The PDK used here is IHP SG13G2 with a modified .lib file: the timing, capacitance and power values were changed, while the .lef, .gds and wire RC files are unchanged. All results below are for the modified .lib, and differ from what the original PDK gives.

File: src/rtl/rf_sched_pkg.sv
// rtl/rf_sched_pkg.sv - shared types and constants for the register-file write scheduler
//  Starvation FSM state encoding, zero-register constant and register-file geometry.
package rf_sched_pkg;

    typedef enum logic [1:0] {
        ST_IDLE  = 2'd0,
        ST_WAIT  = 2'd1,
        ST_FORCE = 2'd2
    } sched_state_t;

    localparam int         NUM_REGS = 32;
    localparam logic [4:0] REG_ZERO = 5'd0;

endpackage

File: src/rtl/rf_scoreboard.sv
// rtl/rf_scoreboard.sv - busy vector, pending counter and issue hazard check
//  clk, rst_n          clock, asynchronous active-low reset
//  iss_valid/iss_long  issue stage holds an instruction / it completes via source B
//  iss_rs/rt/rd        operand and destination registers of the issuing instruction
//  force_stall         starvation FSM demands the issue stage hold
//  clr_en/clr_rw       source B write accepted this cycle and its destination
//  iss_stall           hold issue stage
//  busy                registers with an outstanding long-latency write (bit0 always 0)
//  pending_cnt         number of outstanding long-latency writes
module rf_scoreboard
    import rf_sched_pkg::*;
#(
    parameter int REG_AW      = 5,
    parameter int MAX_PENDING = 4,
    parameter int CNT_W       = 3
) (
    input  logic                clk,
    input  logic                rst_n,
    input  logic                iss_valid,
    input  logic                iss_long,
    input  logic [REG_AW-1:0]   iss_rs,
    input  logic [REG_AW-1:0]   iss_rt,
    input  logic [REG_AW-1:0]   iss_rd,
    input  logic                force_stall,
    input  logic                clr_en,
    input  logic [REG_AW-1:0]   clr_rw,
    output logic                iss_stall,
    output logic [NUM_REGS-1:0] busy,
    output logic [CNT_W-1:0]    pending_cnt
);

    logic                pend_full;
    logic                set_en;
    logic [NUM_REGS-1:0] busy_nxt;
    logic [CNT_W-1:0]    cnt_nxt;

    assign pend_full = (pending_cnt == CNT_W'(MAX_PENDING));

    // Hazards are checked against the registered busy vector, so a register
    // released by source B this cycle still holds issue for one more cycle.
    assign iss_stall = rst_n & iss_valid
                     & (busy[iss_rs] | busy[iss_rt] | busy[iss_rd]
                        | (iss_long & pend_full) | force_stall);

    // A long op to r0 still occupies a pending slot; it only skips the busy bit.
    assign set_en = iss_valid & ~iss_stall & iss_long;

    always_comb begin
        busy_nxt = busy;
        if (clr_en) begin
            busy_nxt[clr_rw] = 1'b0;
        end
        if (set_en && (iss_rd != REG_AW'(REG_ZERO))) begin
            busy_nxt[iss_rd] = 1'b1;
        end
        busy_nxt[0] = 1'b0;
    end

    always_comb begin
        cnt_nxt = pending_cnt;
        case ({set_en, clr_en})
            2'b10:   cnt_nxt = pending_cnt + CNT_W'(1);
            2'b01:   cnt_nxt = pending_cnt - CNT_W'(1);
            default: cnt_nxt = pending_cnt;
        endcase
    end

    always_ff @(posedge clk or negedge rst_n) begin
        if (!rst_n) begin
            busy        <= '0;
            pending_cnt <= '0;
        end else begin
            busy        <= busy_nxt;
            pending_cnt <= cnt_nxt;
        end
    end

    a_no_underflow: assert property (@(posedge clk) disable iff (!rst_n)
        !(clr_en && !set_en && (pending_cnt == '0)));

endmodule

File: src/rtl/rf_write_scheduler.sv
// rtl/rf_write_scheduler.sv - shares the register-file write port between WB and a long-latency unit
//  clk, rst_n              clock, asynchronous active-low reset
//  wb_le/wb_rw/wb_pw       source A: in-order pipeline writeback
//  lu_valid/lu_rw/lu_pw    source B request, held until lu_ready
//  lu_ready                source B granted this cycle
//  iss_valid/iss_long      issue stage instruction present / completes via source B
//  iss_rs/iss_rt/iss_rd    issuing instruction registers
//  iss_stall               hold issue stage
//  pipe_stall              freeze pipeline so source B can drain
//  rf_le/rf_rw/rf_pw       register-file write port
//  sb_busy, pending_cnt    scoreboard state
module rf_write_scheduler
    import rf_sched_pkg::*;
#(
    parameter int DATA_W       = 32,
    parameter int REG_AW       = 5,
    parameter int MAX_PENDING  = 4,
    parameter int STARVE_LIMIT = 4,
    localparam int CNT_W       = $clog2(MAX_PENDING + 1)
) (
    input  logic                clk,
    input  logic                rst_n,
    input  logic                wb_le,
    input  logic [REG_AW-1:0]   wb_rw,
    input  logic [DATA_W-1:0]   wb_pw,
    input  logic                lu_valid,
    input  logic [REG_AW-1:0]   lu_rw,
    input  logic [DATA_W-1:0]   lu_pw,
    output logic                lu_ready,
    input  logic                iss_valid,
    input  logic                iss_long,
    input  logic [REG_AW-1:0]   iss_rs,
    input  logic [REG_AW-1:0]   iss_rt,
    input  logic [REG_AW-1:0]   iss_rd,
    output logic                iss_stall,
    output logic                pipe_stall,
    output logic                rf_le,
    output logic [REG_AW-1:0]   rf_rw,
    output logic [DATA_W-1:0]   rf_pw,
    output logic [NUM_REGS-1:0] sb_busy,
    output logic [CNT_W-1:0]    pending_cnt
);

    localparam int WAIT_W = $clog2(STARVE_LIMIT + 1);

    logic              a_act;
    sched_state_t      state;
    logic [WAIT_W-1:0] wait_cnt;
    logic              force_q;

    // A write to r0 from the pipeline is not a write and does not claim the port.
    assign a_act = wb_le & (wb_rw != REG_AW'(REG_ZERO));

    assign lu_ready = rst_n & lu_valid & ~a_act;

    always_comb begin
        rf_le = 1'b0;
        rf_rw = '0;
        rf_pw = '0;
        if (rst_n) begin
            if (a_act) begin
                rf_le = 1'b1;
                rf_rw = wb_rw;
                rf_pw = wb_pw;
            end else if (lu_valid) begin
                rf_le = (lu_rw != REG_AW'(REG_ZERO));
                rf_rw = lu_rw;
                rf_pw = lu_pw;
            end
        end
    end

    // Starvation tracking: once source B has been refused for STARVE_LIMIT
    // cycles in WAIT, freeze the pipeline until B gets its slot.
    always_ff @(posedge clk or negedge rst_n) begin
        if (!rst_n) begin
            state    <= ST_IDLE;
            wait_cnt <= '0;
            force_q  <= 1'b0;
        end else begin
            case (state)
                ST_IDLE: begin
                    if (lu_valid && !lu_ready) begin
                        state    <= ST_WAIT;
                        wait_cnt <= WAIT_W'(1);
                    end
                end
                ST_WAIT: begin
                    if (lu_ready) begin
                        state    <= ST_IDLE;
                        wait_cnt <= '0;
                    end else if (wait_cnt == WAIT_W'(STARVE_LIMIT)) begin
                        state   <= ST_FORCE;
                        force_q <= 1'b1;
                    end else begin
                        wait_cnt <= wait_cnt + WAIT_W'(1);
                    end
                end
                ST_FORCE: begin
                    if (lu_ready) begin
                        state    <= ST_IDLE;
                        wait_cnt <= '0;
                        force_q  <= 1'b0;
                    end
                end
                default: begin
                    state    <= ST_IDLE;
                    wait_cnt <= '0;
                    force_q  <= 1'b0;
                end
            endcase
        end
    end

    assign pipe_stall = force_q;

    rf_scoreboard #(
        .REG_AW      (REG_AW),
        .MAX_PENDING (MAX_PENDING),
        .CNT_W       (CNT_W)
    ) u_scoreboard (
        .clk         (clk),
        .rst_n       (rst_n),
        .iss_valid   (iss_valid),
        .iss_long    (iss_long),
        .iss_rs      (iss_rs),
        .iss_rt      (iss_rt),
        .iss_rd      (iss_rd),
        .force_stall (force_q),
        .clr_en      (lu_ready),
        .clr_rw      (lu_rw),
        .iss_stall   (iss_stall),
        .busy        (sb_busy),
        .pending_cnt (pending_cnt)
    );

    a_lu_hold: assert property (@(posedge clk) disable iff (!rst_n)
        (lu_valid && !lu_ready) |=> lu_valid);

endmodule

File: config.mk
export PLATFORM = ihp-sg13g2
export DESIGN_NAME = rf_write_scheduler
export DESIGN_NICKNAME = d
export VERILOG_FILES = /design/src/rtl/rf_sched_pkg.sv /design/src/rtl/rf_scoreboard.sv /design/src/rtl/rf_write_scheduler.sv
export SDC_FILE = /design/constraint.sdc
export NUM_CORES = 1
export LEC_CHECK = 0
export BUFFER_PORTS_ARGS = -buffer_cell sg13g2_buf_4
export CELL_PAD_IN_SITES_DETAIL_PLACEMENT = 1
export CELL_PAD_IN_SITES_GLOBAL_PLACEMENT = 1
export CORE_UTILIZATION = 30
export CTS_CLUSTER_SIZE = 7
export DETAILED_ROUTE_END_ITERATION = 12
export LIB_FILES = /design/modified/sg13g2_stdcell_typ_1p20V_25C.lib
export MAX_ROUTING_LAYER = Metal4
export PLACE_DENSITY_LB_ADDON = 0.1
export SLEW_MARGIN = 20
export SYNTH_ARGS = -nofsm -noshare
export SYNTH_HDL_FRONTEND = slang
export SYNTH_SLANG_ARGS = --single-unit
export TNS_END_PERCENT = 20
File: constraint.sdc
create_clock -name clk -period 1.6 [get_ports clk]
set_input_delay 0.16 -clock clk [delete_from_list [all_inputs] [get_ports clk]]
set_output_delay 0.16 -clock clk [all_outputs]
set_load 0.01 [all_outputs]
File: ihp-sg13g2_excerpts/config.mk
# From ihp-sg13g2/config.mk (excerpt)
# The design's config.mk overrides what is set with ?=.
export DONT_USE_CELLS += \
sg13g2_lgcp_1 \
sg13g2_sighold \
sg13g2_slgcp_1 \
sg13g2_dfrbp_2
export MIN_ROUTING_LAYER    ?= Metal2
export MAX_ROUTING_LAYER    ?= Metal5
File: ihp-sg13g2_excerpts/tech.lef
# From ihp-sg13g2/lef/sg13g2_tech.lef (excerpt)
LAYER Metal1
  TYPE ROUTING ;
  DIRECTION HORIZONTAL ;
  PITCH 0.42 ;
  WIDTH 0.16 ;
END Metal1
LAYER Metal2
  TYPE ROUTING ;
  DIRECTION VERTICAL ;
  PITCH 0.48 ;
  WIDTH 0.20 ;
END Metal2
LAYER Metal3
  TYPE ROUTING ;
  DIRECTION HORIZONTAL ;
  PITCH 0.42 ;
  WIDTH 0.20 ;
END Metal3
LAYER Metal4
  TYPE ROUTING ;
  DIRECTION VERTICAL ;
  PITCH 0.48 ;
  WIDTH 0.20 ;
END Metal4
LAYER Metal5
  TYPE ROUTING ;
  DIRECTION HORIZONTAL ;
  PITCH 0.42 ;
  WIDTH 0.20 ;
END Metal5
# From ihp-sg13g2/lef/sg13g2_stdcell.lef (excerpt)
SITE CoreSite
  CLASS CORE ;
  SIZE 0.48 BY 3.78 ;
END CoreSite
File: ihp-sg13g2_excerpts/setRC.tcl
# From ihp-sg13g2/setRC.tcl (excerpt)
# Resistance in kohm and capacitance in pF, per um of wire. Final timing uses extracted values instead.
set_layer_rc -layer Metal2 -resistance 2.53519E-03 -capacitance 1.69121E-04
set_layer_rc -layer Metal3 -resistance 1.54329E-03 -capacitance 1.82832E-04
set_layer_rc -layer Metal4 -resistance 6.31424E-04 -capacitance 1.66454E-04
set_layer_rc -layer Metal5 -resistance 6.84051E-04 -capacitance 8.57431E-05
set_wire_rc -signal -resistance 2.07259E-03 -capacitance 1.73072E-04
set_wire_rc -clock -resistance 2.48603E-03 -capacitance 1.44812E-04
File: ihp-sg13g2_excerpts/modified/cells.lib
/* modified .lib: these are not the original PDK's values */
/* An excerpt, not the whole library; the values are the modified ones that the flow read. Cells:
   for some kinds of gate, the type with the most instances after synthesis (run 1). Some cells of
   the worst setup path after synthesis (run 1) are included. Some of that path's arcs have their
   delay table, with only the index points near the path's slews and loads. Of an arc's conditions,
   only those that set its delay on the path are kept. Further tables are examples, with their first
   few index points only. Everything else is left out. */
/* /design/modified/sg13g2_stdcell_typ_1p20V_25C.lib (modified) */
library (sg13g2_stdcell_typ_1p20V_25C) {
  delay_model : table_lookup;
  capacitive_load_unit (1,pf);
  leakage_power_unit : "1pW";
  time_unit : "1ns";
  voltage_unit : "1V";
  nom_voltage : 1.2;
  power_lut_template (POWER_7x7ds1) {
    variable_1 : input_transition_time;
    variable_2 : total_output_net_capacitance;
  }
  lu_table_template (TIMING_DELAY_7x7ds1) {
    variable_1 : input_net_transition;
    variable_2 : total_output_net_capacitance;
  }
  power_lut_template (passive_POWER_7x1ds1) {
    variable_1 : input_transition_time;
  }
  cell (sg13g2_a22oi_1) {
    area : 10.8486;
    cell_leakage_power : 161.083;
    pin (Y) {
      direction : "output";
      function : "!((A1*A2)+(B1*B2))";
      timing () {
        related_pin : "A1";
        timing_sense : negative_unate;
        timing_type : combinational;
        cell_rise (TIMING_DELAY_7x7ds1) {
          index_1 ("0.0186, 0.0966");
          index_2 ("0.001, 0.0234, 0.039");
          values ( \
            "0.0454233, 0.155862, 0.231622", \
            "0.0689035, 0.183839, 0.259913" \
          );
        }
      }
      internal_power () {
        related_pin : "B2";
        rise_power (POWER_7x7ds1) {
          index_1 ("0.0186, 0.0966, 0.174");
          index_2 ("0.001, 0.0234");
          values ( \
            "0.0030705, 0.00336044", \
            "0.00275628, 0.00309213", \
            "0.00281847, 0.0030691" \
          );
        }
      }
    }
    pin (A1) {
      direction : "input";
      capacitance : 0.00381744;
      rise_capacitance : 0.0037891;
      fall_capacitance : 0.00384578;
    }
    pin (A2) {
      direction : "input";
      capacitance : 0.0038077;
      rise_capacitance : 0.00387088;
      fall_capacitance : 0.00374453;
    }
    pin (B1) {
      direction : "input";
      capacitance : 0.00373658;
      rise_capacitance : 0.00390531;
      fall_capacitance : 0.00356786;
    }
    pin (B2) {
      direction : "input";
      capacitance : 0.00370893;
      rise_capacitance : 0.00378691;
      fall_capacitance : 0.00363096;
    }
  }
  cell (sg13g2_and2_1) {
    area : 9.072;
    cell_leakage_power : 166.508;
    pin (X) {
      direction : "output";
      function : "(A*B)";
      timing () {
        related_pin : "A";
        timing_sense : positive_unate;
        timing_type : combinational;
        cell_rise (TIMING_DELAY_7x7ds1) {
          index_1 ("0.0186, 0.0966");
          index_2 ("0.001, 0.0234, 0.039");
          values ( \
            "0.0464082, 0.0945574, 0.125149", \
            "0.068941, 0.117772, 0.14831" \
          );
        }
      }
    }
    pin (A) {
      direction : "input";
      capacitance : 0.00353416;
      rise_capacitance : 0.00353667;
      fall_capacitance : 0.00353163;
    }
    pin (B) {
      direction : "input";
      capacitance : 0.00352521;
      rise_capacitance : 0.0035994;
      fall_capacitance : 0.00345101;
    }
  }
  cell (sg13g2_buf_1) {
    area : 7.2576;
    cell_leakage_power : 71.7061;
    pin (X) {
      direction : "output";
      function : "A";
    }
    pin (A) {
      direction : "input";
      capacitance : 0.00291977;
      rise_capacitance : 0.00295762;
      fall_capacitance : 0.00288192;
    }
  }
  cell (sg13g2_buf_4) {
    area : 14.5152;
    pin (X) {
      direction : "output";
      function : "A";
      timing () {
        related_pin : "A";
        timing_sense : positive_unate;
        timing_type : combinational;
        cell_rise (TIMING_DELAY_7x7ds1) {
          index_1 ("0.0186, 0.0966");
          index_2 ("0.001, 0.0936, 0.156");
          values ( \
            "0.0623592, 0.128895, 0.167635", \
            "0.0990546, 0.166632, 0.205169" \
          );
        }
      }
    }
    pin (A) {
      direction : "input";
      capacitance : 0.00477577;
      rise_capacitance : 0.00497837;
      fall_capacitance : 0.00457319;
    }
  }
  cell (sg13g2_dfrbpq_1) {
    area : 48.9888;
    cell_leakage_power : 372.677;
    pin (Q) {
      direction : "output";
      function : "IQ";
      timing () {
        related_pin : "CLK";
        timing_sense : non_unate;
        timing_type : rising_edge;
        cell_rise (TIMING_DELAY_7x7ds1) {
          index_1 ("0.0186, 0.0966");
          index_2 ("0.001, 0.0234");
          values ( \
            "0.15006, 0.212694", \
            "0.186128, 0.249314" \
          );
        }
      }
    }
    pin (CLK) {
      direction : "input";
      capacitance : 0.00324053;
      rise_capacitance : 0.00347414;
      fall_capacitance : 0.00296797;
      internal_power () {
        rise_power (passive_POWER_7x1ds1) {
          index_1 ("0.0186, 0.0966, 0.174");
          values ( \
            "0.00773276, 0.00746235, 0.00748083" \
          );
        }
      }
    }
    pin (D) {
      direction : "input";
      capacitance : 0.00166096;
      rise_capacitance : 0.00164915;
      fall_capacitance : 0.00167277;
    }
    pin (RESET_B) {
      direction : "input";
      capacitance : 0.00595139;
      rise_capacitance : 0.00596301;
      fall_capacitance : 0.0059417;
    }
    ff (IQ,IQN) {
      clear : "RESET_B'";
      clocked_on : "CLK";
      next_state : "D";
    }
  }
  cell (sg13g2_inv_1) {
    area : 5.4432;
    cell_leakage_power : 35.9118;
    pin (Y) {
      direction : "output";
      function : "!(A)";
      timing () {
        related_pin : "A";
        timing_sense : negative_unate;
        timing_type : combinational;
        cell_rise (TIMING_DELAY_7x7ds1) {
          index_1 ("0.0186, 0.0966");
          index_2 ("0.001, 0.0234");
          values ( \
            "0.0164518, 0.0679175", \
            "0.0318667, 0.101903" \
          );
        }
      }
    }
    pin (A) {
      direction : "input";
      capacitance : 0.00309685;
      rise_capacitance : 0.00315274;
      fall_capacitance : 0.00304097;
    }
  }
  cell (sg13g2_mux2_1) {
    area : 18.144;
    cell_leakage_power : 278.363;
    pin (X) {
      direction : "output";
      function : "(!S*A0)+(S*A1)";
      timing () {
        related_pin : "S";
        timing_sense : negative_unate;
        timing_type : combinational;
        when : "(A0 * !A1)";
        cell_fall (TIMING_DELAY_7x7ds1) {
          index_1 ("0.0186, 0.0966");
          index_2 ("0.001, 0.0234, 0.039");
          values ( \
            "0.121974, 0.180122, 0.211914", \
            "0.151353, 0.209437, 0.241336" \
          );
        }
      }
    }
    pin (A0) {
      direction : "input";
      capacitance : 0.00422644;
      rise_capacitance : 0.00429098;
      fall_capacitance : 0.00416188;
    }
    pin (A1) {
      direction : "input";
      capacitance : 0.00438461;
      rise_capacitance : 0.00444889;
      fall_capacitance : 0.00432033;
    }
    pin (S) {
      direction : "input";
      capacitance : 0.00767647;
      rise_capacitance : 0.00774682;
      fall_capacitance : 0.00760613;
    }
  }
  cell (sg13g2_nand2_1) {
    area : 7.2576;
    cell_leakage_power : 60.1217;
    pin (Y) {
      direction : "output";
      function : "!(A*B)";
    }
    pin (A) {
      direction : "input";
      capacitance : 0.00386715;
      rise_capacitance : 0.00392304;
      fall_capacitance : 0.00381125;
    }
    pin (B) {
      direction : "input";
      capacitance : 0.00399068;
      rise_capacitance : 0.00414868;
      fall_capacitance : 0.00383267;
    }
  }
  cell (sg13g2_nand4_1) {
    area : 10.8864;
    pin (Y) {
      direction : "output";
      function : "!(A*B*C*D)";
      timing () {
        related_pin : "D";
        timing_sense : negative_unate;
        timing_type : combinational;
        cell_fall (TIMING_DELAY_7x7ds1) {
          index_1 ("0.0186, 0.0966, 0.174");
          index_2 ("0.001, 0.0234");
          values ( \
            "0.0547512, 0.172187", \
            "0.071804, 0.19139", \
            "0.08349, 0.206868" \
          );
        }
      }
    }
    pin (A) {
      direction : "input";
      capacitance : 0.00384718;
      rise_capacitance : 0.00388931;
      fall_capacitance : 0.00380504;
    }
    pin (B) {
      direction : "input";
      capacitance : 0.00403386;
      rise_capacitance : 0.00416335;
      fall_capacitance : 0.00390434;
    }
    pin (C) {
      direction : "input";
      capacitance : 0.00405895;
      rise_capacitance : 0.00420548;
      fall_capacitance : 0.00391242;
    }
    pin (D) {
      direction : "input";
      capacitance : 0.00401912;
      rise_capacitance : 0.0041825;
      fall_capacitance : 0.00385574;
    }
  }
  cell (sg13g2_nor2_1) {
    area : 7.2576;
    cell_leakage_power : 97.8497;
    pin (Y) {
      direction : "output";
      function : "!(A+B)";
    }
    pin (A) {
      direction : "input";
      capacitance : 0.00416573;
      rise_capacitance : 0.00412669;
      fall_capacitance : 0.00420478;
    }
    pin (B) {
      direction : "input";
      capacitance : 0.00399911;
      rise_capacitance : 0.00410009;
      fall_capacitance : 0.00389812;
    }
  }
  cell (sg13g2_nor2b_1) {
    area : 9.072;
    pin (Y) {
      direction : "output";
      function : "!(A+!B_N)";
      timing () {
        related_pin : "A";
        timing_sense : negative_unate;
        timing_type : combinational;
        cell_rise (TIMING_DELAY_7x7ds1) {
          index_1 ("0.0186, 0.0966");
          index_2 ("0.001, 0.0234, 0.039");
          values ( \
            "0.0243722, 0.115981, 0.178197", \
            "0.0401953, 0.140318, 0.202614" \
          );
        }
      }
    }
    pin (A) {
      direction : "input";
      capacitance : 0.00400517;
      rise_capacitance : 0.00410641;
      fall_capacitance : 0.00390392;
    }
    pin (B_N) {
      direction : "input";
      capacitance : 0.00310432;
      rise_capacitance : 0.0031457;
      fall_capacitance : 0.00306296;
    }
  }
  cell (sg13g2_o21ai_1) {
    area : 9.072;
    cell_leakage_power : 86.1152;
    pin (Y) {
      direction : "output";
      function : "!((A1+A2)*B1)";
      timing () {
        related_pin : "A2";
        timing_sense : negative_unate;
        timing_type : combinational;
        cell_rise (TIMING_DELAY_7x7ds1) {
          index_1 ("0.0186, 0.0966, 0.174");
          index_2 ("0.001, 0.0234");
          values ( \
            "0.0450325, 0.1666", \
            "0.067681, 0.194034", \
            "0.0835773, 0.220832" \
          );
        }
      }
      internal_power () {
        related_pin : "B1";
        rise_power (POWER_7x7ds1) {
          index_1 ("0.0186, 0.0966, 0.174");
          index_2 ("0.001, 0.0234");
          values ( \
            "0.00155353, 0.00202463", \
            "0.00141284, 0.00180812", \
            "0.00154886, 0.00167542" \
          );
        }
      }
    }
    pin (A1) {
      direction : "input";
      capacitance : 0.00340527;
      rise_capacitance : 0.00349882;
      fall_capacitance : 0.00331171;
    }
    pin (A2) {
      direction : "input";
      capacitance : 0.00337401;
      rise_capacitance : 0.00356282;
      fall_capacitance : 0.0031852;
    }
    pin (B1) {
      direction : "input";
      capacitance : 0.00324173;
      rise_capacitance : 0.00333262;
      fall_capacitance : 0.00315084;
    }
  }
  cell (sg13g2_or2_1) {
    area : 9.072;
    pin (X) {
      direction : "output";
      function : "(A+B)";
      timing () {
        related_pin : "A";
        timing_sense : positive_unate;
        timing_type : combinational;
        cell_fall (TIMING_DELAY_7x7ds1) {
          index_1 ("0.0186, 0.0966");
          index_2 ("0.001, 0.0234, 0.039");
          values ( \
            "0.0574915, 0.0975731, 0.11991", \
            "0.0756946, 0.116286, 0.138643" \
          );
        }
      }
    }
    pin (A) {
      direction : "input";
      capacitance : 0.00372781;
      rise_capacitance : 0.00371354;
      fall_capacitance : 0.00374207;
    }
    pin (B) {
      direction : "input";
      capacitance : 0.00346865;
      rise_capacitance : 0.00354693;
      fall_capacitance : 0.00339036;
    }
  }
  cell (sg13g2_or4_1) {
    area : 14.5152;
    cell_leakage_power : 76.9476;
    pin (X) {
      direction : "output";
      function : "(A+B+C+D)";
    }
    pin (A) {
      direction : "input";
      capacitance : 0.00390765;
      rise_capacitance : 0.00392754;
      fall_capacitance : 0.00388777;
    }
    pin (B) {
      direction : "input";
      capacitance : 0.0037707;
      rise_capacitance : 0.0038237;
      fall_capacitance : 0.00371771;
    }
    pin (C) {
      direction : "input";
      capacitance : 0.00372123;
      rise_capacitance : 0.00379821;
      fall_capacitance : 0.00364426;
    }
    pin (D) {
      direction : "input";
      capacitance : 0.00359726;
      rise_capacitance : 0.00375472;
      fall_capacitance : 0.0034398;
    }
  }
  cell (sg13g2_tielo) {
    area : 7.2576;
    cell_leakage_power : 34.7088;
    pin (L_LO) {
      direction : "output";
      function : "0";
    }
  }
  cell (sg13g2_xnor2_1) {
    area : 14.5152;
    cell_leakage_power : 142.18;
    pin (Y) {
      direction : "output";
      function : "!(A^B)";
    }
    pin (A) {
      direction : "input";
      capacitance : 0.0081516;
      rise_capacitance : 0.00819972;
      fall_capacitance : 0.00810347;
    }
    pin (B) {
      direction : "input";
      capacitance : 0.00737805;
      rise_capacitance : 0.00740893;
      fall_capacitance : 0.00734716;
    }
  }
  cell (sg13g2_xor2_1) {
    area : 14.5152;
    pin (X) {
      direction : "output";
      function : "(A^B)";
      timing () {
        related_pin : "B";
        timing_sense : positive_unate;
        timing_type : combinational;
        when : "!A";
        cell_fall (TIMING_DELAY_7x7ds1) {
          index_1 ("0.0186, 0.0966, 0.174");
          index_2 ("0.001, 0.0234, 0.039");
          values ( \
            "0.0785356, 0.13762, 0.171755", \
            "0.108813, 0.169298, 0.203725", \
            "0.12943, 0.191437, 0.226277" \
          );
        }
      }
    }
    pin (A) {
      direction : "input";
      capacitance : 0.00833064;
      rise_capacitance : 0.00842979;
      fall_capacitance : 0.00823148;
    }
    pin (B) {
      direction : "input";
      capacitance : 0.00744663;
      rise_capacitance : 0.00756432;
      fall_capacitance : 0.00732895;
    }
  }
}
The following results are with the modified .lib, not the original.
* Use of the excerpt's cells after synthesis (run 1)
Cells by type:
- o21ai_1 | number 76, area 689.5 um2
- inv_1 | number 49, area 266.7 um2
- dfrbpq_1 | number 40, area 1959.6 um2
- a22oi_1 | number 38, area 412.2 um2
- nor2_1 | number 19, area 137.9 um2
- mux2_1 | number 16, area 290.3 um2
- nand2_1 | number 16, area 116.1 um2
- nor2b_1 | number 11, area 99.8 um2
- buf_1 | number 11, area 79.8 um2
- buf_4 | number 9, area 130.6 um2
- and2_1 | number 9, area 81.6 um2
- nand4_1 | number 7, area 76.2 um2
- or4_1 | number 3, area 43.5 um2
- xnor2_1 | number 3, area 43.5 um2
- or2_1 | number 3, area 27.2 um2
- xor2_1 | number 2, area 29.0 um2
- tielo | number 1, area 7.3 um2
- types not in the excerpt (14) | number 84, area 1444.3 um2
- total | number 397, area 5935.3 um2

* Cell delays on the worst setup path before layout (run 1)
Ideal clock, no wire load.
Start of the path: path type input port to flip-flop, input arrival 0.1600 ns
Arcs:
- buf_4 | pins A->X, edges rise->rise, input slew 0.0000 ns, fanout 8, load capacitance 0.0673 pF, cell delay 0.1010 ns
- mux4_1 | pins S0->X, edges rise->fall, input slew 0.0719 ns, fanout 1, load capacitance 0.0039 pF, cell delay 0.2045 ns
- nor2b_1 | pins A->Y, edges fall->rise, input slew 0.0364 ns, fanout 1, load capacitance 0.0038 pF, cell delay 0.0397 ns
- or4_1 | pins C->X, edges rise->rise, input slew 0.0369 ns, fanout 1, load capacitance 0.0042 pF, cell delay 0.0509 ns
- nand4_1 | pins D->Y, edges rise->fall, input slew 0.0197 ns, fanout 2, load capacitance 0.0069 pF, cell delay 0.0861 ns
- or2_1 | pins A->X, edges fall->fall, input slew 0.0748 ns, fanout 1, load capacitance 0.0032 pF, cell delay 0.0746 ns
- o21ai_1 | pins A2->Y, edges fall->rise, input slew 0.0180 ns, fanout 1, load capacitance 0.0050 pF, cell delay 0.0664 ns
- buf_4 | pins A->X, edges rise->rise, input slew 0.0688 ns, fanout 7, load capacitance 0.0403 pF, cell delay 0.1145 ns
- mux2_1 | pins S->X, edges rise->fall, input slew 0.0509 ns, fanout 1, load capacitance 0.0073 pF, cell delay 0.1506 ns
- xor2_1 | pins B->X, edges fall->fall, input slew 0.0419 ns, fanout 1, load capacitance 0.0017 pF, cell delay 0.0894 ns
End of the path: data arrival time 1.1376 ns, required time 1.4793 ns, slack 0.3417 ns

The following results are with the modified .lib, not the original.
==> metrics.md, run 1 <==
| Metric | Value |
|---|---|
| WL/cell | 36.3 um |
| Longest Clk Path Bufs | 2 |
| CTS sink count | 40 |
| Pins Over Slew Limit | 0 |
| Worst Setup Start Kind | flip-flop |
| Core area | 19100 sq um |
| FF+latch count, synth | 40 |
| Routed via count | 3654 |
| Status | complete, no violations |
| Highest Signal Layer | Metal4 |
| Synthesized instance count | 397 |
| Syn avg cell area | 15.0 sq um |
| Die area | 30900 sq um |
| Setup_tns | 0 ps |
| Clock slew at reported path FFs | 30 ps |
| Worst R2R Setup Slack | 110 ps |
| Worst-Margin Slew | 245 ps |
| Iter 0 DRT Violations | 198 |
| RR Endpoint | u_scoreboard.busy[1]$_DFF_PN0_ |
| Global-route wire length before repair | 30900 um |
| WL final | 21000 um |
| Cell taking the most area after synthesis | dfrbpq_1 |
| Drt via density | 6.32 |
| H-tree levels | 3 |
| Port-buffer cells | 169 |
| Post-cts resize count | 0 |
| Total track usage | 12.7% |
| Metal3 WL | 10700 um |
| Clock Latency Late Sink | 160 ps |
| RD Place Congestion | 0.807 |
| Metal2 wire length | 9750 um |
| Cts hold-fix bufs | 0 |
| Post-DP HPWL | 17700 um |
| Synthesized netlist net count | 492 |
| Sequential area share after synthesis | 33.0% |
| CTS root buf | buf_8 |
| Die H | 176 um |
| Critical path class | reg2reg |
| Initial antenna violation count | 0 |
| Pwr Density | 429 nW/um^2 |
| Final Skew | 2.99 ps |
| Post-synth top cells | o21ai_1, inv_1, dfrbpq_1 |
| Setup bufs post-CTS | 0 |
| Critical Path Start | u_scoreboard.busy[13]$_DFF_PN0_ |
| Area Overhead vs Synth | 41.2% |
| Critical Path Fanout Max | 7 |
| Max Clock Freq | 671 MHz |
| Warnings from Yosys | 1 |
| Nets@finish | 675 |
| CTS tree | built |
| Synth Cell Area | 5940 sq um |
| Ant diodes | 0 |
| RSZ-0062 raised after global routing | false |
| Final Critical Period | 1490 ps |
| Vias in the first global route | 4021 |
| Max-fanout violation count | 0 |
| Critical Path RT | 1640 ps |
| Yosys cell types | 31 |
| Final Util | 43.9% |
| Global route overflow | 0 |
| Most frequent cell after synthesis | o21ai_1 |
| Largest net degree at the start of global routing | 9 |
| Routed length on Metal4 | 464 um |
| Share of cells above drive strength 1 | 33.2% |
| VDD IR max | 4390 uV |
| Worst slew margin | 90.2% |
| Synth area leaders | dfrbpq_1, o21ai_1, mux4_1 |
| RR Startpoint | u_scoreboard.busy[13]$_DFF_PN0_ |
| Critical path arrival | 1530 ps |
| Final hold vios | 0 |
| Worst hold-check path type | in2async |
| Initial Utilization | 31.1% |
| Post-synth top area share | 33.0% |
| # DRC | 0 |
| Num CTS Buffers | 9 |
| Fillers | 1370 |
| Drt first pass iters | 4 |
| Crit path capture type | flip-flop |
| Register-to-Register Path Depth | 10 |
| Most used DFF post-synth | dfrbpq_1 |
| Post-route ant nets | 0 |
| Leak Pwr | 0.427 uW |
| Chip width | 176 um |
| Final period util | 93.2% |
| Max Cap Viol | 0 |
| Setup violations, final | 0 |
| FP Rows | 36 |
| Boundary Pins | 171 |
| Tapcells | 0 |
-- critical path, stage by stage, from the launching register on --
cell,delay [ps]
dfrbpq_1,230
mux4_1,200
mux2_1,130
nand3b_1,40
nand4_1,150
or2_1,90
o21ai_1,70
buf_2,140
nand3_1,120
buf_4,110
o21ai_1,70
-- flip-flops by register name, indices dropped and copies added, names as in the netlist --
register / flops
u_scoreboard.pending_cnt: 3
state: 2
wait_cnt: 3
pipe_stall: 1
u_scoreboard.busy: 31
-- per-stage QoR --
step,std cells,setup slack (ps),power [uW],instance area (sq um),hold WS (ps)
6_report,578,109,3590,8380,209
3_5_place_dp,569,46.4,2950,8170,271
3_3_place_gp,569,57.3,2920,8170,268
4_1_cts,578,111,3620,8380,195
5_1_grt,578,6.71,3810,8380,199
2_1_floorplan,397,342,2200,5940,253
-- report_power, final --
group          internal [uW]  switching, uW
clock                    372            288
sequential              1240            362
combinational            731            603
-- logic make-up after synthesis --
family	synth area share (%)
compound gates	20.1
xor+xnor	1.22
buf+inv	13.3
flops	33.0
mux	14.9
other cells	0.122
simple gates	17.3
-- layer usage --
layer | GRT usage, % | up-vias
Metal5 | - | -
Metal1 | - | 1821
Metal3 | 16.0 | 89
Metal4 | 0.161 | 0
Metal2 | 20.8 | 1744
-- worst max path at each step --
stage,slack (ps),cells past startpoint,to
2_1_floorplan,340,10,u_scoreboard.pending_cnt[1]$_DFFE_PN0P_
3_3_place_gp,60,11,u_scoreboard.busy[8]$_DFF_PN0_
3_5_place_dp,50,11,u_scoreboard.busy[1]$_DFF_PN0_
4_1_cts,110,10,u_scoreboard.busy[1]$_DFF_PN0_
5_1_grt,7,10,u_scoreboard.busy[1]$_DFF_PN0_
6_report,110,10,u_scoreboard.busy[1]$_DFF_PN0_
-- placed cells by master (no fill, tap or decap), drive strengths merged --
master,Yosys,final
buf,33,214
o21ai,76,76
inv,49,49
dfrbpq,40,40
a22oi,38,38
mux2,21,21
nor2,19,19
nand2,16,16
nand3,13,13
nand2b,13,13
mux4,13,13
nor2b,11,11
nor3,10,10
and2,9,9
nand4,7,7
a21oi,5,5
nand3b,4,4
nor4,4,4
or4,3,3
or2,3,3
a221oi,3,3
xnor2,3,3
xor2,2,2
and4,1,1
tielo,1,1
-- area by class of cell --
class	count	area (sq um)	area share, %
Tie cell	1	7.26	0.0866
Multi-Input combinational cell	274	3180	37.9
Clock buffer	9	212	2.53
Inverter	49	267	3.18
Timing Repair Buffer	205	2760	32.9
Sequential cell	40	1960	23.4
Note: power is estimated with default switching activity, not from simulation.
==> run 2: changes to the inputs <==
- ABC_AREA: unset -> 1
- GPL_TIMING_DRIVEN: unset -> 0
The following results are with the modified .lib, not the original.
==> run 2 against run 1 <==
Effect of this change:
- via count rose by 26%
- clock power up 3.8%
- clock skew up 1.1 ps
- total power down 5.3%
- die area up 11%
- non-clock buffer count is 9 higher
- register-to-register slack gained 40 ps
- sequential power down 13%
- utilization shrank 0.48 points
- critical path depth increased by 11
==> metrics.md, run 2 <==
| Metric | Value |
|---|---|
| Status | complete, no violations (unchanged) |
| Global route overflow | 0 (unchanged) |
| Pwr Density | 356 nW/um^2 (was 429 nW/um^2) |
| Largest net degree at the start of global routing | 9 (unchanged) |
| Ant diodes | 0 (unchanged) |
| Final setup margin | 86.8 ps (was 109 ps) |
| Placed insts | 794 (was 569) |
| RSZ-0062 raised after global routing | false (unchanged) |
| Clock slew at reported path FFs | 30 ps (about the same) |
| Worst hold-check path type | in2reg (was in2async) |
| Leak Pwr | 0.472 uW (was 0.427 uW) |
| Chip width | 185 um (was 176 um) |
| Final Skew | 4.07 ps (was 2.99 ps) |
| Synth Cell Area | 6730 sq um (was 5940 sq um) |
| Setup_tns | 0 ps (unchanged) |
| Total track usage | 14.1% (was 12.7%) |
| Tapcells | 0 (unchanged) |
| Worst-Margin Slew | 327 ps (was 245 ps) |
| Register-to-Register Path Depth | 17 (was 10) |
| Initial antenna violation count | 0 (unchanged) |
| Xor/xnor share of the synthesized area | 0.216% (was 1.22%) |
| Warnings from Yosys | 1 (unchanged) |
| Most frequent cell after synthesis | nand2_1 (was o21ai_1) |
| Longest Clk Path Bufs | 2 (unchanged) |
| Largest Register | u_scoreboard.busy (unchanged) |
| Critical Path RT | 1650 ps (was 1640 ps) |
| Largest register FFs | 31 (unchanged) |
| Worst slew margin | 87.0% (was 90.2%) |
| Die area | 34100 sq um (was 30900 sq um) |
| Synthesized instance count | 604 (was 397) |
| Worst Setup Start Kind | primary input (was flip-flop) |
| Port-buffer cells | 163 (was 169) |
| Compound-Gate Fraction of Synth Area | 12.9% (was 20.1%) |
| Cell Count, Final, Fillers Out | 802 (was 578) |
| Post-DP HPWL | 21800 um (was 17700 um) |
| Place WS | -534 ps (was 46.4 ps) |
| Largest family of logic cells by synthesized area | simple AND/OR/NAND/NOR gates (was compound AO/OA/AOI/OAI gates) |
| Final hold vios | 0 (unchanged) |
| Routed via count | 4608 (was 3654) |
| Drt first pass iters | 4 (unchanged) |
| Share of cells above drive strength 1 | 28.7% (was 33.2%) |
| Final Critical Period | 1510 ps (was 1490 ps) |
| VDD IR max | 6370 uV (was 4390 uV) |
| Hold path depth | 3 |
| Critical path class | in2reg (was reg2reg) |
| Max-fanout violation count | 0 (unchanged) |
| Max Clock Freq | 661 MHz (was 671 MHz) |
| Syn avg cell area | 11.1 sq um (was 15.0 sq um) |
| Reg area | 1960 sq um (unchanged) |
| WL final | 25600 um (was 21000 um) |
| Most used DFF post-synth | dfrbpq_1 (unchanged) |
| Final period util | 94.6% (was 93.2%) |
| Num CTS Buffers | 9 (unchanged) |
| Global-route wire length before repair | 38100 um (was 30900 um) |
| Clock Latency Late Sink | 160 ps (about the same) |
| Cts hold-fix bufs | 0 (unchanged) |
| Critical Path Fanout Max | 8 (was 7) |
| # DRC | 0 (unchanged) |
| CTS root buf | buf_8 (unchanged) |
| Boundary Pins | 171 (unchanged) |
| RD Place Congestion | 0.788 (was 0.807) |
| Nets@finish | 899 (was 675) |
| Multi-input gate area | 3770 sq um (was 3180 sq um) |
| Vias in the first global route | 4896 (was 4021) |
| CTS tree | built (unchanged) |
| Top Registers | u_scoreboard.busy: 31 flops, u_scoreboard.pending_cnt: 3 flops, wait_cnt: 3 flops (unchanged) |
| Multiplexer share of the synthesized area | 0% (was 14.9%) |
| Synthesized netlist net count | 699 (was 492) |
| Fillers | 1698 (was 1370) |
| Yosys cell types | 27 (was 31) |
| H-tree levels | 3 (unchanged) |
| Setup violations, final | 0 (unchanged) |
| Critical path arrival | 1560 ps (was 1530 ps) |
| Most frequent cells in the layout | nand2_1, buf_4, o21ai_1 (was buf_4, o21ai_1, inv_1) |
| Crit path capture type | flip-flop (unchanged) |
| Pins Over Slew Limit | 0 (unchanged) |
| Post-route ant nets | 0 (unchanged) |
| Post-synth top cells | nand2_1, o21ai_1, nand3_1 (was o21ai_1, inv_1, dfrbpq_1) |
| Core area | 22000 sq um (was 19100 sq um) |
| Drt via density | 5.75 (was 6.32) |
| FP Rows | 39 (was 36) |
| Iter 0 DRT Violations | 239 (was 198) |
| Die H | 185 um (was 176 um) |
| Initial Utilization | 30.6% (was 31.1%) |
| Max Cap Viol | 0 (unchanged) |
| Commonest non-fill, non-tap cell in the layout | nand2_1 (was buf_4) |
| FF+latch count, synth | 40 (unchanged) |
| Simple-gate portion of the synthesized area | 42.8% (was 17.3%) |
| Post-synth top area share | 29.1% (was 33.0%) |
| WL/cell | 31.9 um (was 36.3 um) |
| Synth area leaders | dfrbpq_1, nand2_1, o21ai_1 (was dfrbpq_1, o21ai_1, mux4_1) |
| Setup bufs post-CTS | 0 (unchanged) |
| Cell taking the most area after synthesis | dfrbpq_1 (unchanged) |
| CTS sink count | 40 (unchanged) |
| Sequential area share after synthesis | 29.1% (was 33.0%) |
| Area Overhead vs Synth | 42.1% (was 41.2%) |
run 2: repair_timing:
item                                    4_1_cts  5_1_grt
gates resized for setup                      13        6
pin swaps                                     0        1
endpoints found under the hold margin         0        0
gates cloned                                  0        0
endpoints found under the setup margin       50       16
run 2: worst paths after layout:
path / start / end / slack [ps]
hold reg to reg: u_scoreboard.busy[10]$_DFF_PN0_ / u_scoreboard.busy[10]$_DFF_PN0_ / 280
max in group asynchronous: rst_n / u_scoreboard.busy[24]$_DFF_PN0_ / 930
setup reg to reg: u_scoreboard.busy[14]$_DFF_PN0_ / u_scoreboard.busy[22]$_DFF_PN0_ / 150
hold / removal: iss_rd[1] / u_scoreboard.busy[3]$_DFF_PN0_ / 190
setup / recovery: iss_rd[0] / u_scoreboard.busy[22]$_DFF_PN0_ / 90
min in group asynchronous: rst_n / u_scoreboard.pending_cnt[1]$_DFFE_PN0P_ / 310
run 2: layer usage:
| layer | wire length, um | part of all wire (%) | up-vias | GRT usage, % |
|---|---|---|---|---|
| Metal1 | - | - | 2353 | - |
| Metal5 | 0 | 0 | - | - |
| Metal3 | 10600 | 41 | 103 | 14.9 |
| Metal2 | 14100 | 55 | 2152 | 26.8 |
| Metal4 | 965 | 3.8 | 0 | 0.250 |
run 2: cell type report:
class	count	area share, %
Tie cell	1	0.0759
Clock buffer	9	2.22
Inverter	90	5.41
Timing Repair Buffer	189	27.4
Buffer	25	5.03
Sequential cell	40	20.5
Multi-Input combinational cell	448	39.4
run 2: critical path: stages:
cell     delay (ps)
buf_4            70
inv_2            30
nor2_2           60
buf_8            80
buf_4            90
nand2_2          30
nand2_2          30
o21ai_1          90
nor2b_2          90
nand3_1          80
nor2_2           50
nand2_2          50
nand2_2          50
nand2_2          70
a21oi_2          80
buf_8            80
buf_8            80
buf_16           70
buf_2           110
nand3_1          60
nand2_1          30
run 2: kinds of logic after synthesis:
| logic type | Yosys count |
|---|---|
| xor+xnor | 1 |
| compound gates | 94 |
| simple gates | 353 |
| flops | 40 |
| other cells | 1 |
| buf+inv | 115 |
run 2: power by group:
part           internal [uW]  total, uW  switching [uW]
sequential              1170       1400             230
clock                    373        686             313
combinational            604       1310             711
run 2: through the flow:
step / utilization, % / power [uW] / hold WS [ps] / cell area, sq um
4_1_cts: 43.3 / 3420 / 185 / 9540
2_1_floorplan: - / 2010 / 253 / 6730
6_report: 43.5 / 3400 / 187 / 9560
5_1_grt: 43.5 / 3610 / 193 / 9560
3_3_place_gp: 41.3 / 2670 / 272 / 9100
3_5_place_dp: 42.2 / 2720 / 279 / 9290
==> run 3: changes to the inputs <==
- PLACE_DENSITY: unset -> 0.69
- PLACE_DENSITY_LB_ADDON: 0.1 -> unset
- SETUP_SLACK_MARGIN: unset -> 0.02
- SYNTH_HIERARCHICAL: unset -> 1
The following results are with the modified .lib, not the original.
==> run 3 against run 2 <==
Effect of this change:
- sequential cell count unchanged
- worst setup slack better by 81 ps
- critical endpoint is now rf_pw[30]
- design area down 2.2%
- synthesized cell count down 4.6%
- synthesized area down 3.0%
- combinational power up 7%
- die area down 2.5%
- hold slack worse by 26 ps
- largest cell class unchanged
==> metrics.md, run 3 <==
| Metric | Value |
|---|---|
| Status | complete, no violations (unchanged) |
| RSZ-0062 raised after global routing | false (unchanged) |
| Worst hold-check path type | in2reg (unchanged) |
| Critical path class | in2out (was in2reg) |
| Register-to-Register Path Depth | 14 (was 17) |
| Post-synth top cells | nand2_1, o21ai_1, inv_1 (was nand2_1, o21ai_1, nand3_1) |
| Critical path arrival | 1270 ps (was 1560 ps) |
| Syn avg cell area | 11.3 sq um (was 11.1 sq um) |
| Synthesized netlist net count | 671 (was 699) |
| Longest Clk Path Bufs | 2 (unchanged) |
| Pins Over Slew Limit | 0 (unchanged) |
| Worst R2R Setup Slack | 380 ps (was 150 ps) |
| Final period util | 89.5% (was 94.6%) |
| Crit path capture type | output pin (was flip-flop) |
| CTS tree | built (unchanged) |
| Synth Cell Area | 6530 sq um (was 6730 sq um) |
| Iter 0 DRT Violations | 258 (was 239) |
| Core area | 21100 sq um (was 22000 sq um) |
| Critical Path RT | 1440 ps (was 1650 ps) |
| Post-cts resize count | 0 (was 13) |
| Critical Path Fanout Max | 8 (unchanged) |
| Drt first pass iters | 4 (unchanged) |
| Area Overhead vs Synth | 43.3% (was 42.1%) |
| Multiplexer share of the synthesized area | 0% (unchanged) |
| Largest net degree at the start of global routing | 9 (unchanged) |
| Ant diodes | 0 (unchanged) |
| FP Rows | 38 (was 39) |
| Leak Pwr | 0.449 uW (was 0.472 uW) |
| Final Critical Period | 1430 ps (was 1510 ps) |
| Int Power | 2210 uW (was 2150 uW) |
| Worst Setup Start Kind | primary input (unchanged) |
| Largest family of logic cells by synthesized area | simple AND/OR/NAND/NOR gates (unchanged) |
| Hold path depth | 3 (unchanged) |
| CTS sink count | 40 (unchanged) |
| Cell taking the most area after synthesis | dfrbpq_1 (unchanged) |
| Max-fanout violation count | 0 (unchanged) |
| Max Clock Freq | 698 MHz (was 661 MHz) |
| Setup bufs post-CTS | 0 (unchanged) |
| RR Endpoint | u_scoreboard/busy[25]$_DFF_PN0_ (was u_scoreboard.busy[22]$_DFF_PN0_) |
| Most frequent cell after synthesis | nand2_1 (unchanged) |
| Setup violations, final | 0 (unchanged) |
| Largest Register | u_scoreboard/busy (was u_scoreboard.busy) |
| Port-buffer cells | 167 (was 163) |
| Final hold vios | 0 (unchanged) |
| Worst hold slack | 161 ps (was 187 ps) |
| Global route overflow | 0 (unchanged) |
| Post-route ant nets | 0 (unchanged) |
| Commonest non-fill, non-tap cell in the layout | buf_4 (was nand2_1) |
| # DRC | 0 (unchanged) |
| Nets@finish | 874 (was 899) |
| Post-DP HPWL | 20600 um (was 21800 um) |
| Pwr Density | 374 nW/um^2 (was 356 nW/um^2) |
| Hold_sp | lu_valid (was iss_rd[1]) |
| CTS root buf | buf_8 (unchanged) |
| Initial antenna violation count | 0 (unchanged) |
| Top Registers | u_scoreboard/busy: 31 flops, u_scoreboard/pending_cnt: 3 flops, wait_cnt: 3 flops (was u_scoreboard.busy: 31 flops, u_scoreboard.pending_cnt: 3 flops, wait_cnt: 3 flops) |
| Routed via count | 4436 (was 4608) |
| Xor/xnor share of the synthesized area | 0.222% (was 0.216%) |
| Cell Count, Final, Fillers Out | 777 (was 802) |
| Die H | 182 um (was 185 um) |
| Yosys cell types | 29 (was 27) |
| Compound-Gate Fraction of Synth Area | 16.5% (was 12.9%) |
| Total track usage | 13.3% (was 14.1%) |
| Clock Latency Late Sink | 160 ps (about the same) |
| Initial Utilization | 30.9% (was 30.6%) |
| Clock slew at reported path FFs | 20 ps (was 30 ps) |
| VDD IR max | 32500 uV (was 6370 uV) |
| Total power draw | 3500 uW (was 3400 uW) |
| Share of cells above drive strength 1 | 29.9% (was 28.7%) |
| Drt via density | 5.71 (was 5.75) |
| Final Instance Area | 9360 sq um (was 9560 sq um) |
| Post-synth top area share | 30.0% (was 29.1%) |
| Combinational cell fraction of total power | 40.0% (was 38.6%) |
| Worst slew margin | 88.3% (was 87.0%) |
| WL final | 23600 um (was 25600 um) |
| Cts hold-fix bufs | 0 (unchanged) |
| Global-route wire length before repair | 35700 um (was 38100 um) |
| Synth area leaders | dfrbpq_1, nand2_1, o21ai_1 (unchanged) |
| WL/cell | 30.4 um (was 31.9 um) |
| Worst-Margin Slew | 293 ps (was 327 ps) |
| Most frequent cells in the layout | buf_4, nand2_1, o21ai_1 (was nand2_1, buf_4, o21ai_1) |
| Placed insts | 768 (was 794) |
| RR Startpoint | u_scoreboard/busy[3]$_DFF_PN0_ (was u_scoreboard.busy[14]$_DFF_PN0_) |
| RD Place Congestion | 0.802 (was 0.788) |
| Vias in the first global route | 4804 (was 4896) |
| Post-Place Cell Area | 9130 sq um (was 9290 sq um) |
| Boundary Pins | 171 (unchanged) |
| Most used DFF post-synth | dfrbpq_1 (unchanged) |
| Clock power share | 19.4% (was 20.1%) |
| Worst Hold Path EP | state[0]$_DFFE_PN0P_ (was u_scoreboard.busy[3]$_DFF_PN0_) |
| Chip width | 182 um (was 185 um) |
| Synthesized instance count | 576 (was 604) |
| Simple-gate portion of the synthesized area | 38.6% (was 42.8%) |
| Die area | 33300 sq um (was 34100 sq um) |
| Sequential area share after synthesis | 30.0% (was 29.1%) |
| Switching share of power | 36.9% (was 36.8%) |
| H-tree levels | 3 (unchanged) |
| Seq pwr share | 40.6% (was 41.2%) |
| Psw | 1290 uW (was 1250 uW) |
| Tapcells | 0 (unchanged) |
| Num CTS Buffers | 9 (unchanged) |
| Setup_tns | 0 ps (unchanged) |
| Final Skew | 3.41 ps (was 4.07 ps) |
| Warnings from Yosys | 4 (was 1) |
| Largest register FFs | 31 (unchanged) |
| Max Cap Viol | 0 (unchanged) |
| FF+latch count, synth | 40 (unchanged) |
[run 3: worst max path at each step]
stage | slack [ps] | cells after the start | startpoint | endpoint
3_5_place_dp | -140 | 11 | rst_n | u_scoreboard/busy[10]$_DFF_PN0_
6_report | 170 | 12 | rst_n | rf_pw[30]
4_1_cts | 30 | 11 | rst_n | rf_pw[1]
3_3_place_gp | 110 | 8 | rst_n | u_scoreboard/busy[14]$_DFF_PN0_
2_1_floorplan | 650 | 14 | u_scoreboard/busy[3]$_DFF_PN0_ | u_scoreboard/busy[13]$_DFF_PN0_
5_1_grt | 40 | 12 | rst_n | rf_pw[27]
[run 3: kinds of logic after synthesis]
logic type | count (synthesis)
xor+xnor | 1
simple gates | 303
compound gates | 118
other cells | 1
buf+inv | 113
flops | 40
[run 3: per-stage QoR]
stage | utilization (%) | setup slack [ps]
after floorplan | - | 645
after global placement | 42.4 | 108
after detailed placement | 43.3 | -140
after CTS | 44.3 | 25.6
after global routing | 44.3 | 42.1
final | 44.3 | 168
[run 3: power by group through the flow]
stage                     sequential (uW)  combinational [uW]  clock (uW)
after floorplan                      1380                 717           0
after global placement               1430                1340           0
after detailed placement             1430                1410           0
after CTS                            1430                1410         689
after global routing                 1450                1540         722
final                                1420                1400         680
[run 3: per-layer routing]
layer / global-route usage, % / wire, um / vias to the layer above
Metal1: - / - / 2284
Metal2: 22.9 / 11400 / 2046
Metal3: 15.9 / 11300 / 106
Metal4: 0.365 / 910 / 0
Metal5: - / 0 / -
[run 3: final cells by class]
| class | instances | area (sq um) |
|---|---|---|
| plain buffers | 16 | 356 |
| clock buffers | 9 | 212 |
| fillers | 1612 | 11700 |
| inverters | 97 | 599 |
| multi-input cells | 422 | 3610 |
| flip-flops and latches | 40 | 1960 |
| tie cells | 1 | 7.26 |
| repair buffers | 192 | 2620 |
[run 3: worst max-delay path: stages]
cell and delay [ps]:
buf_4 70, buf_1 130, buf_4 150, nand2_1 50
inv_1 80, and2_1 80, buf_4 110, buf_8 70
buf_1 160, nand2_1 70, o21ai_1 40, buf_4 100
